`src/rtl/aes_pkg.sv`:
```
// Shared AES sequencing types and constants, common to the round sequencer and key generator.
package aes_pkg;

   localparam int NUM_ROUNDS     = 10;
   localparam int ADDR_W         = 4;
   localparam int KEY_ADDR_FIRST = 0;
   localparam int KEY_ADDR_LAST  = NUM_ROUNDS;

   typedef enum logic [2:0] {
      IDLE,
      INIT,
      ROUND,
      FINAL,
      HOLD
   } seq_state_t;

endpackage

```
`src/rtl/aes_round_counter.sv`:
```
// Round counter and key-address generator: counts rounds up while the key address
// walks up (encrypt) or down (decrypt) from the end selected at load time.
module aes_round_counter #(
   parameter int NUM_ROUNDS = aes_pkg::NUM_ROUNDS,
   parameter int ADDR_W     = aes_pkg::ADDR_W
) (
   input  logic              clk,
   input  logic              rst,
   input  logic              clr,
   input  logic              load,
   input  logic              load_up,
   input  logic              inc,
   output logic [ADDR_W-1:0] read_addr,
   output logic              last_round
);
   import aes_pkg::*;

   localparam logic [ADDR_W-1:0] ADDR_FIRST = ADDR_W'(KEY_ADDR_FIRST);
   localparam logic [ADDR_W-1:0] ADDR_LAST  = ADDR_W'(NUM_ROUNDS);
   localparam logic [ADDR_W-1:0] CNT_TC     = ADDR_W'(NUM_ROUNDS - 1);
   localparam logic [ADDR_W-1:0] ONE        = ADDR_W'(1);

   logic [ADDR_W-1:0] cnt_reg;
   logic [ADDR_W-1:0] addr_reg;
   logic              up_reg;

   always_ff @(posedge clk) begin
      if (rst) begin
         cnt_reg  <= '0;
         addr_reg <= '0;
         up_reg   <= 1'b1;
      end else if (clr) begin
         cnt_reg  <= '0;
         addr_reg <= '0;
      end else if (load) begin
         cnt_reg  <= '0;
         addr_reg <= load_up ? ADDR_FIRST : ADDR_LAST;
         up_reg   <= load_up;
      end else if (inc) begin
         cnt_reg  <= cnt_reg + ONE;
         addr_reg <= up_reg ? addr_reg + ONE : addr_reg - ONE;
      end
   end

   // Flag seen while the last middle round is current, so the next step is FINAL.
   assign last_round = (cnt_reg == CNT_TC);
   assign read_addr  = addr_reg;

endmodule

```
`src/rtl/aes_round_sequencer.sv`:
```
// Sequences one AES block through load, middle rounds and final round, then hands the
// result to the TX FIFO; every output is registered from the next-state decode.
module aes_round_sequencer #(
   parameter int NUM_ROUNDS = aes_pkg::NUM_ROUNDS,
   parameter int ADDR_W     = aes_pkg::ADDR_W
) (
   input  logic              clk,
   input  logic              rst,
   input  logic              start,
   input  logic              is_encrypt,
   input  logic              keys_ready,
   input  logic              abort,
   input  logic              tx_fifo_full,
   output logic [ADDR_W-1:0] read_addr,
   output logic              dp_load,
   output logic              dp_round_en,
   output logic              dp_final,
   output logic              tx_enq,
   output logic              data_done,
   output logic              busy,
   output logic              start_err
);
   import aes_pkg::*;

   seq_state_t state_reg, state_next;
   logic dp_load_reg, dp_round_en_reg, dp_final_reg, tx_enq_reg;
   logic data_done_reg, busy_reg, start_err_reg;
   logic tx_enq_next, data_done_next, start_err_next;
   logic cnt_clr, cnt_load, cnt_inc, last_round;

   aes_round_counter #(
      .NUM_ROUNDS(NUM_ROUNDS),
      .ADDR_W    (ADDR_W)
   ) u_round_counter (
      .clk       (clk),
      .rst       (rst),
      .clr       (cnt_clr),
      .load      (cnt_load),
      .load_up   (is_encrypt),
      .inc       (cnt_inc),
      .read_addr (read_addr),
      .last_round(last_round)
   );

   // A cycle carrying data_done is always the last busy cycle: an abort parks the
   // block in HOLD for that one pulse so busy drops on the following cycle.
   always_comb begin
      state_next     = state_reg;
      tx_enq_next    = 1'b0;
      data_done_next = 1'b0;
      start_err_next = 1'b0;
      cnt_clr        = 1'b0;
      cnt_load       = 1'b0;
      cnt_inc        = 1'b0;
      case (state_reg)
         IDLE: begin
            if (start && keys_ready) begin
               state_next = INIT;
               cnt_load   = 1'b1;
            end else if (start) begin
               start_err_next = 1'b1;
            end
         end
         INIT, ROUND: begin
            if (abort) begin
               state_next     = HOLD;
               data_done_next = 1'b1;
            end else begin
               state_next = (state_reg == ROUND && last_round) ? FINAL : ROUND;
               cnt_inc    = 1'b1;
            end
         end
         FINAL: begin
            state_next     = HOLD;
            data_done_next = abort || !tx_fifo_full;
            tx_enq_next    = !abort && !tx_fifo_full;
         end
         HOLD: begin
            if (data_done_reg) begin
               state_next = IDLE;
               cnt_clr    = 1'b1;
            end else begin
               data_done_next = abort || !tx_fifo_full;
               tx_enq_next    = !abort && !tx_fifo_full;
            end
         end
         default: begin
            state_next = IDLE;
            cnt_clr    = 1'b1;
         end
      endcase
   end

   always_ff @(posedge clk) begin
      if (rst) begin
         state_reg       <= IDLE;
         dp_load_reg     <= 1'b0;
         dp_round_en_reg <= 1'b0;
         dp_final_reg    <= 1'b0;
         tx_enq_reg      <= 1'b0;
         data_done_reg   <= 1'b0;
         busy_reg        <= 1'b0;
         start_err_reg   <= 1'b0;
      end else begin
         state_reg       <= state_next;
         dp_load_reg     <= (state_next == INIT);
         dp_round_en_reg <= (state_next == ROUND);
         dp_final_reg    <= (state_next == FINAL);
         tx_enq_reg      <= tx_enq_next;
         data_done_reg   <= data_done_next;
         busy_reg        <= (state_next != IDLE);
         start_err_reg   <= start_err_next;
      end
   end

   assign dp_load     = dp_load_reg;
   assign dp_round_en = dp_round_en_reg;
   assign dp_final    = dp_final_reg;
   assign tx_enq      = tx_enq_reg;
   assign data_done   = data_done_reg;
   assign busy        = busy_reg;
   assign start_err   = start_err_reg;

endmodule

```
`config.mk`:
```
export PLATFORM = ihp-sg13g2
export DESIGN_NAME = aes_round_sequencer
export DESIGN_NICKNAME = d
export VERILOG_FILES = /design/src/rtl/aes_pkg.sv /design/src/rtl/aes_round_counter.sv /design/src/rtl/aes_round_sequencer.sv
export SDC_FILE = /design/constraint.sdc
export NUM_CORES = 1
export LEC_CHECK = 0
export BUFFER_PORTS_ARGS = -buffer_cell sg13g2_buf_2
export CORE_AREA = 18 18 81 84
export DETAILED_ROUTE_END_ITERATION = 6
export DIE_AREA = 0 0 99 102
export PLACE_DENSITY = 0.68
export SLEW_MARGIN = 20
export SYNTH_ARGS = -nofsm -noshare
export SYNTH_HDL_FRONTEND = slang
export SYNTH_SLANG_ARGS = --single-unit
```
`constraint.sdc`:
```
create_clock -name clk -period 1 [get_ports clk]
set_clock_uncertainty 0.1 [all_clocks]
set_input_delay 0.05 -clock clk [delete_from_list [all_inputs] [get_ports clk]]
set_output_delay 0.05 -clock clk [all_outputs]
set_load 0.03 [all_outputs]
```
==> reports/metrics.csv, run 1 <==
stage;metric;value;unit
status;outcome;finished with violations;
status;failing checks;setup timing;
floorplanning;Core ar.;0.00401;mm2
place;Final GP Congestion;0.436;
pwr;Cell Int Power;1.25;mW
place;I/O Buffers;17;
timing;final setup TNS;-1.10;ns
job;MaxCap Viol Count;0;
synth;XOR/XNOR share of the synthesized area;7.68;%
synth;Synth area leader;dfrbpq_1;
critical_path;Worst EP arrival;1.10;ns
grt;vias in the first global route;868;
place;Final HPWL DP;2360;um
timing;final setup margin;-0.136;ns
drt;DR vias;955;
drt;DR vias/cell;5.31;
timing;final setup vio count;15;
timing;RSZ-0062 raised after global routing;true;
synth;compound-gate portion of the synthesized area;7.90;%
synth;sequential cell area fraction in the yosys report;54.8;%
floorplanning;Die ar.;0.0101;mm2
drt;Routed WL;3480;um
synth;Synth Warn #;1;
clock_network;worst skew pair latency;0.19;ns
timing;Fin. Hold Viols;0;
critical_path;Startpoint Class;flop;
cells_and_area;Nets;186;
critical_path;Setup CP Type;flop to flop;
drt;1st-iter DRT viols;96;
timing;Slew Limit Fails;0;
min_path;hold crit path type;input port to flop;
pwr;PwrDens;608;mW/mm2
floorplanning;# Taps;0;
synth;top-area cell type share of the netlist area;54.8;%
critical_path;CP Capture Type;flop;
synth;simple-gate area share of the yosys netlist;26.5;%
synth;post-synthesis cell count;95;
cells_and_area;utilization of the core after routing;62.4;%
floorplanning;row count;17;
grt;grt total ovfl;0;
timing;max-fanout violation count;0;
synth;Avg Inst Size Synth;17.9;um2
grt;largest net degree at the start of global routing;9;
drt;# DRC;0;
drt;post-route antenna net violation count;0;
cells_and_area;Area Overhead vs Synth;47.3;%
synth;Netlist cell types;26;
clock_network;CTS max path bufs;2;
cells_and_area;share of cells above drive strength 1;28.9;%
cells_and_area;commonest non-fill, non-tap cell in the layout;buf_1;
drt;First-pass DRT Iterations;4;
clock_network;Num CTS Buffers;5;
floorplanning;die height;102;um
cells_and_area;antenna cell count;0;
pwr;Static Leak;109;nW
timing;Tmin final;1.14;ns
clock_network;htree depth;2;
synth;multiplexer area fraction after synthesis;0;%
floorplanning;initial core utilization;42.4;%
clock_network;# clock sinks;19;
place;Place WS;-0.0980;ns
timing;Final period util;114;%
synth;largest family of logic cells by synthesized area;simple AND/OR/NAND/NOR gates;
place;dpl cells;152;
synth;synth top area cells;dfrbpq_1, nor2_1, xor2_1, xnor2_1, o21ai_1;
timing;Max-slew headroom;91.6;%
grt;antenna violations before repair;0;
cells_and_area;final cell count without fillers;180;
synth;#FFs+latches synth;19;
synth;Post-synth top flop;dfrbpq_1;
pwr;Sw Share;17.8;%
drt;WL/cell;19.3;um
pwr;Clk pwr share;19.1;%
floorplanning;io pins;18;
pwr;Psw;271;uW
floorplanning;die width;99;um
pwr;combinational share of power;11.5;%
critical_path;critical path peak fanout;5;
clock_network;Clk pin slew, worst setup/hold paths;0.06;ns
grt;Total GRT Usage;5.02;%
critical_path;Req. time, crit path;0.96;ns
cells_and_area;most frequent cells in the layout;buf_1, buf_2, tiehi;
cells_and_area;fill count;202;
pwr;part of the power in registers;69.4;%
grt;first-pass GRT wire length;5440;um
pwr;VDD IR max;4.69;mV
timing;Highest Clock Rate;0.880;GHz
timing;worst-margin pin slew;0.210;ns
timing;Hold Slack;0.0168;ns
synth;Mapped Area;0.00170;mm2
clock_network;CTS tree;built;
clock_network;CTS root buf;buf_2;
worst max-delay path, stage by stage (launching register included):
cell and delay [ns]:
dfrbpq_2 0.21, xnor2_1 0.13, nor3_2 0.15, buf_2 0.12, nor3_2 0.05, a221oi_1 0.18, nor2_1 0.08
per-stage QoR:
step           instance area [um2]  power, mW
3_5_place_dp                  2130       1.20
6_report                      2500       1.52
3_3_place_gp                  2130       1.20
2_1_floorplan                 1840       1.15
5_1_grt                       2500       1.59
4_1_cts                       2450       1.53
final cells by class:
| cell class | instances | area [um2] | area share (%) |
|---|---|---|---|
| Clock buffer | 7 | 59.9 | 2.39 |
| Clock inverter | 1 | 5.44 | 0.217 |
| Inverter | 3 | 20.0 | 0.797 |
| Multi-Input combinational cell | 70 | 773 | 30.9 |
| Sequential cell | 19 | 938 | 37.5 |
| Tie cell | 19 | 138 | 5.51 |
| Timing Repair Buffer | 61 | 570 | 22.8 |
synth_stat cells, types with 2 or more instances:
master / instances
and4_1: 3
a21oi_1: 4
nor2_2: 2
nand2_1: 4
a221oi_1: 2
dfrbpq_1: 19
nand3_1: 4
nor3_1: 4
nor2_1: 16
xor2_1: 5
nand4_1: 3
nor4_1: 3
xnor2_1: 4
nor3_2: 2
inv_1: 3
o21ai_1: 5
nor2b_1: 3
path summary, 6_finish.rpt:
path	slack, ns	cells past startpoint	to	from
worst min register to register	0.26	2	u_round_counter.read_addr[0]	u_round_counter.read_addr[0]
worst min-delay path	0.02	4	u_round_counter.read_addr[3]	is_encrypt
worst max register to register	-0.14	6	u_round_counter.read_addr[1]	state_reg[1]
worst max-delay path	-0.14	6	u_round_counter.read_addr[1]	state_reg[1]
cells by family (layout without fill, tap and decap cells):
family	count (synthesis)	count (layout)
buffers and inverters	5	72
other	1	19
and+or+nand+nor	48	48
AOI/OAI and AO/OA	13	13
DFF	19	19
xor gates and xnor gates	9	9
what timing repair did:
| item | 4_1_cts | 5_1_grt |
|---|---|---|
| endpoints found under the hold margin | 5 | 0 |
| pin swaps | 10 | 8 |
| setup buffers | 13 | 4 |
| endpoints found under the setup margin | 12 | 16 |
| gates resized for setup | 16 | 8 |
| cloned | 0 | 0 |
| hold buffers | 5 | 0 |
power groups by stage:
stage | clock network, mW | registers [mW] | logic (mW)
CTS | 0.307 | 1.06 | 0.163
global route | 0.345 | 1.05 | 0.191
global placement | 0 | 1.07 | 0.128
floorplan | 0 | 1.09 | 0.0654
detailed placement | 0 | 1.07 | 0.130
finish | 0.290 | 1.06 | 0.175
per-layer routing:
metal / vias up / wire (um) / track usage [%]
Metal1: 499 / - / -
Metal2: 410 / 2030 / 14.2
Metal3: 44 / 1250 / 6.58
Metal4: 2 / 181 / 0.0940
Metal5: - / 17 / 0
No activity file was read; power rests on OpenSTA's default activity.
==> run 2, diff against run 1 <==
Settings changed: CORE_AREA 18 18 81 84 to 20 20 83 86, DIE_AREA 0 0 99 102 to 0 0 103 106, PLACE_DENSITY 0.68 to unset, PLACE_DENSITY_LB_ADDON set to 0.08.
==> reports/metrics.csv, run 2 (same netlist as run 1, synthesis figures left out) <==
stage;metric;value;unit;change
cells_and_area;share of cells above drive strength 1;28.7;%;was 28.9%
cells_and_area;most frequent cells in the layout;buf_2, buf_1, tiehi;;was buf_1, buf_2, tiehi
clock_network;Clk pin slew, worst setup/hold paths;0.07;ns;was 0.06 ns
clock_network;# clock sinks;19;;unchanged
critical_path;worst reg-to-reg setup slack;-0.07;ns;was -0.14 ns
timing;final setup vio count;10;;was 15
place;Place WS;-0.144;ns;was -0.0980 ns
drt;1st-iter DRT viols;69;;was 96
floorplanning;Core ar.;0.00377;mm2;was 0.00401 mm2
place;Final GP Congestion;0.476;;was 0.436
critical_path;Setup CP Type;flop to flop;;unchanged
floorplanning;io pins;18;;unchanged
cells_and_area;antenna cell count;0;;unchanged
pwr;part of the power in registers;69.2;%;was 69.4%
cells_and_area;Nets;184;;was 186
drt;DR WL Metal3;1330;um;was 1250 um
clock_network;CTS max path bufs;2;;unchanged
pwr;Cell Int Power;1.25;mW;about the same
pwr;VDD IR max;2.46;mV;was 4.69 mV
clock_network;CTS tree;built;;unchanged
timing;Max-slew headroom;92.6;%;was 91.6%
floorplanning;die height;106;um;was 102 um
critical_path;critical path peak fanout;4;;was 5
timing;Highest Clock Rate;0.931;GHz;was 0.880 GHz
grt;antenna violations before repair;0;;unchanged
drt;DR vias;894;;was 955
drt;WL/cell;18.9;um;was 19.3 um
drt;wl on Metal2;1920;um;was 2030 um
pwr;Clk pwr share;19.6;%;was 19.1%
drt;post-route antenna net violation count;0;;unchanged
timing;worst-margin pin slew;0.186;ns;was 0.210 ns
cells_and_area;commonest non-fill, non-tap cell in the layout;buf_2;;was buf_1
pwr;Sw Share;18.1;%;was 17.8%
min_path;hold crit path type;input port to flop;;unchanged
critical_path;CP Capture Type;flop;;unchanged
pwr;combinational share of power;11.2;%;was 11.5%
clock_network;worst skew pair latency;0.20;ns;was 0.19 ns
cells_and_area;utilization of the core after routing;66.0;%;was 62.4%
timing;RSZ-0062 raised after global routing;true;;unchanged
timing;Slew Limit Fails;0;;unchanged
job;MaxCap Viol Count;0;;unchanged
grt;first-pass GRT wire length;5480;um;was 5440 um
status;failing checks;setup timing;;unchanged
clock_network;CTS root buf;buf_2;;unchanged
status;outcome;finished with violations;;unchanged
drt;Routed WL;3370;um;was 3480 um
clock_network;htree depth;2;;unchanged
pwr;Psw;276;uW;was 271 uW
critical_path;Worst EP arrival;1.06;ns;was 1.10 ns
clock_network;Num CTS Buffers;5;;unchanged
pwr;Static Leak;93.4;nW;was 109 nW
timing;Tmin final;1.07;ns;was 1.14 ns
cells_and_area;Area Overhead vs Synth;46.5;%;was 47.3%
pwr;PwrDens;613;mW/mm2;was 608 mW/mm2
drt;First-pass DRT Iterations;4;;unchanged
drt;DR vias/cell;5.02;;was 5.31
grt;largest net degree at the start of global routing;9;;unchanged
grt;grt total ovfl;0;;unchanged
timing;Final period util;107;%;was 114%
timing;Fin. Hold Viols;0;;unchanged
floorplanning;row count;16;;was 17
floorplanning;initial core utilization;45.0;%;was 42.4%
critical_path;Req. time, crit path;0.99;ns;was 0.96 ns
timing;final setup margin;-0.0737;ns;was -0.136 ns
grt;vias in the first global route;903;;was 868
grt;Total GRT Usage;4.72;%;was 5.02%
drt;# DRC;0;;unchanged
floorplanning;# Taps;0;;unchanged
drt;WL Metal4;123;um;was 181 um
floorplanning;die width;103;um;was 99 um
place;Final HPWL DP;2420;um;was 2360 um
timing;max-fanout violation count;0;;unchanged
place;I/O Buffers;17;;unchanged
floorplanning;Die ar.;0.0109;mm2;was 0.0101 mm2
critical_path;Startpoint Class;flop;;unchanged
## run 2: worst max-delay path: stages (launching register included)
cell and delay [ns]:
dfrbpq_2 0.21, xnor2_1 0.12, nor3_2 0.08, buf_1 0.08, nor3_2 0.13, buf_2 0.13, a21oi_2 0.06, nor2_2 0.04
## run 2: layer usage
layer   up-vias  GRT usage (%)  part of all wire, %
Metal5        -              0                    0
Metal4        0              0                  3.6
Metal3       24           6.62                   39
Metal2      380           13.3                   57
Metal1      490              -                    -
## run 2: repair_timing
item,in CTS,in global routing
setup endpoints to repair,13,14
resized for setup,8,12
endpoints found under the hold margin,8,0
setup buffers,6,5
hold buffers,8,0
pin swaps,14,10
## run 2: final timing paths
| kind | startpoint | to | depth (start not counted) |
|---|---|---|---|
| min | start | dp_load | 4 |
| min reg2reg | u_round_counter.read_addr[2] | u_round_counter.read_addr[2] | 2 |
| max | state_reg[1] | u_round_counter.read_addr[0] | 7 |
| max reg2reg | state_reg[1] | u_round_counter.read_addr[0] | 7 |
## run 2: area by class of cell
cell class	count	area [um2]
Sequential cell	19	938
Timing Repair Buffer	59	552
Multi-Input combinational cell	70	780
Clock buffer	7	59.9
Clock inverter	1	5.44
Fill cell	195	1280
Tie cell	19	138
Inverter	3	18.1
## run 2: power groups by stage
stage | logic (mW) | registers (mW) | clock network [mW]
after floorplan | 0.0654 | 1.09 | 0
after global placement | 0.129 | 1.07 | 0
after detailed placement | 0.129 | 1.07 | 0
after CTS | 0.158 | 1.06 | 0.314
after global routing | 0.189 | 1.05 | 0.350
final | 0.171 | 1.06 | 0.300
## run 2: per-stage QoR
stage	instance area [um2]	setup TNS [ns]	cells	power, mW	hold slack, ns
finish	2490	-0.513	178	1.53	0.0301
global route	2490	-1.44	178	1.59	0.0211
detailed placement	2130	-0.965	151	1.20	0.0876
floorplan	1840	-0.140	113	1.15	0.00844
global placement	2130	-0.927	151	1.20	0.0866
CTS	2400	-0.575	173	1.53	0.0519
==> run 3, diff against run 2 <==
Settings changed: CTS_CLUSTER_DIAMETER set to 30, SETUP_SLACK_MARGIN set to 0.4.
==> reports/metrics.csv, run 3 (same netlist as run 1, synthesis figures left out) <==
stage;metric;value;unit;change
timing;Highest Clock Rate;0.932;GHz;was 0.931 GHz
critical_path;Setup CP Type;flop to flop;;unchanged
timing;Fin. Hold Viols;5;;was 0
cells_and_area;most frequent cells in the layout;buf_1, tiehi, buf_2;;was buf_2, buf_1, tiehi
grt;largest net degree at the start of global routing;9;;unchanged
grt;grt total ovfl;0;;unchanged
status;failing checks;hold timing, setup timing;;was setup timing
pwr;overall power;1.52;mW;was 1.53 mW
drt;First-pass DRT Iterations;4;;unchanged
floorplanning;die height;106;um;unchanged
job;MaxCap Viol Count;0;;unchanged
critical_path;critical path peak fanout;5;;was 4
pwr;Static Leak;95.0;nW;was 93.4 nW
timing;Slew Limit Fails;0;;unchanged
min_path;hold crit path type;input port to flop;;unchanged
timing;final setup TNS;-0.395;ns;was -0.513 ns
drt;WL Metal4;121;um;was 123 um
clock_network;Num CTS Buffers;5;;unchanged
pwr;Sw Share;17.7;%;was 18.1%
drt;Routed WL;3450;um;was 3370 um
timing;Tmin final;1.07;ns;about the same
pwr;Cell Int Power;1.25;mW;about the same
floorplanning;row count;16;;unchanged
drt;post-route antenna net violation count;0;;unchanged
drt;wl on Metal2;2050;um;was 1920 um
clock_network;CTS root buf;buf_2;;unchanged
timing;final setup vio count;9;;was 10
clock_network;htree depth;2;;unchanged
drt;WL/cell;20.1;um;was 18.9 um
grt;vias in the first global route;860;;was 903
grt;antenna violations before repair;0;;unchanged
cells_and_area;antenna cell count;0;;unchanged
critical_path;Startpoint Class;flop;;unchanged
pwr;PwrDens;586;mW/mm2;was 613 mW/mm2
timing;final setup margin;-0.0725;ns;was -0.0737 ns
cells_and_area;Area Overhead vs Synth;52.2;%;was 46.5%
timing;Hold Slack;-0.108;ns;was 0.0301 ns
timing;max-fanout violation count;0;;unchanged
floorplanning;die width;103;um;unchanged
pwr;part of the power in registers;70.3;%;was 69.2%
critical_path;worst reg-to-reg setup slack;-0.07;ns;about the same
critical_path;Worst EP arrival;1.04;ns;was 1.06 ns
place;placed inst area;0.00216;mm2;was 0.00213 mm2
floorplanning;Core ar.;0.00377;mm2;unchanged
floorplanning;# Taps;0;;unchanged
pwr;Clk pwr share;17.3;%;was 19.6%
clock_network;worst skew pair latency;0.19;ns;was 0.20 ns
cells_and_area;share of cells above drive strength 1;37.4;%;was 28.7%
status;outcome;finished with violations;;unchanged
cells_and_area;utilization of the core after routing;68.6;%;was 66.0%
place;Final GP Congestion;0.471;;was 0.476
critical_path;Req. time, crit path;0.96;ns;was 0.99 ns
pwr;combinational share of power;12.3;%;was 11.2%
cells_and_area;final instance area;0.00259;mm2;was 0.00249 mm2
drt;1st-iter DRT viols;47;;was 69
timing;worst-margin pin slew;0.182;ns;was 0.186 ns
drt;DR vias/cell;5.23;;was 5.02
floorplanning;io pins;18;;unchanged
floorplanning;Die ar.;0.0109;mm2;unchanged
clock_network;CTS max path bufs;2;;unchanged
timing;RSZ-0062 raised after global routing;true;;unchanged
grt;Total GRT Usage;4.72;%;unchanged
clock_network;CTS tree;built;;unchanged
grt;first-pass GRT wire length;5570;um;was 5480 um
critical_path;CP Capture Type;flop;;unchanged
pwr;Psw;268;uW;was 276 uW
timing;Max-slew headroom;92.7;%;was 92.6%
place;Final HPWL DP;2420;um;about the same
drt;DR WL Metal3;1280;um;was 1330 um
drt;# DRC;0;;unchanged
floorplanning;initial core utilization;45.0;%;unchanged
place;I/O Buffers;17;;unchanged
clock_network;# clock sinks;19;;unchanged
cells_and_area;commonest non-fill, non-tap cell in the layout;buf_1;;was buf_2
cells_and_area;Nets;179;;was 184
timing;Final period util;107;%;about the same
pwr;VDD IR max;4.01;mV;was 2.46 mV
clock_network;Clk pin slew, worst setup/hold paths;0.06;ns;was 0.07 ns
drt;DR vias;895;;was 894
## run 3: cell types whose count changed in the layout (fill, tap and decap cells not counted), moves of 8 or more
cell           change
buf_2             -12
buf_8             +11
dfrbpq_1          -10
dfrbpq_2          +10
dlygate4sd3_1      -8
## run 3: metal layers
| metal | vias up | part of all wire [%] | GRT usage, % |
|---|---|---|---|
| Metal5 | - | 0 | 0 |
| Metal4 | 0 | 3.5 | 0 |
| Metal3 | 28 | 37 | 6.29 |
| Metal2 | 386 | 59 | 13.7 |
| Metal1 | 481 | - | - |
## run 3: what timing repair did
item / 4_1_cts / 5_1_grt
setup buffers: 9 / 1
endpoints found under the setup margin: 30 / 30
endpoints found under the hold margin: 6 / 5
pin swaps: 8 / 8
cloned: 0 / 0
gates resized for setup: 46 / 10
## run 3: worst paths after layout
path,start,end,cells after the start
setup / recovery,state_reg[1],u_round_counter.read_addr[2],6
hold / removal,tx_fifo_full,tx_enq,2
setup reg to reg,state_reg[1],u_round_counter.read_addr[2],6
hold reg to reg,u_round_counter.read_addr[2],u_round_counter.read_addr[2],2
## run 3: cell type report
type                       instances  area (um2)
fill                             178        1190
sequential                        19         956
multi-input combinational         70         777
timing repair buffer              54         646
tie                               19         138
clock buffer                       5        45.4
inverter                           3        20.0
clock inverter                     1        5.44
## run 3: stage by stage
step                std cells  setup WS [ns]
global route              171         -0.138
CTS                       170        -0.0653
floorplan                 113        -0.0708
detailed placement        155        -0.0663
finish                    171        -0.0725
global placement          155        -0.0445
## run 3: worst max-delay path, cell delays in order, from the launching register on
cell and delay [ns]:
dfrbpq_2 0.21, xnor2_1 0.12, buf_1 0.08, or3_2 0.18, o21ai_1 0.10, nor2_1 0.05
nor3_1 0.10
## run 3: power groups by stage
stage	clock, mW	sequential, mW	combinational (mW)
2_1_floorplan	0	1.09	0.0655
3_3_place_gp	0	1.07	0.132
3_5_place_dp	0	1.07	0.132
4_1_cts	0.274	1.06	0.181
5_1_grt	0.300	1.07	0.203
6_report	0.263	1.07	0.187
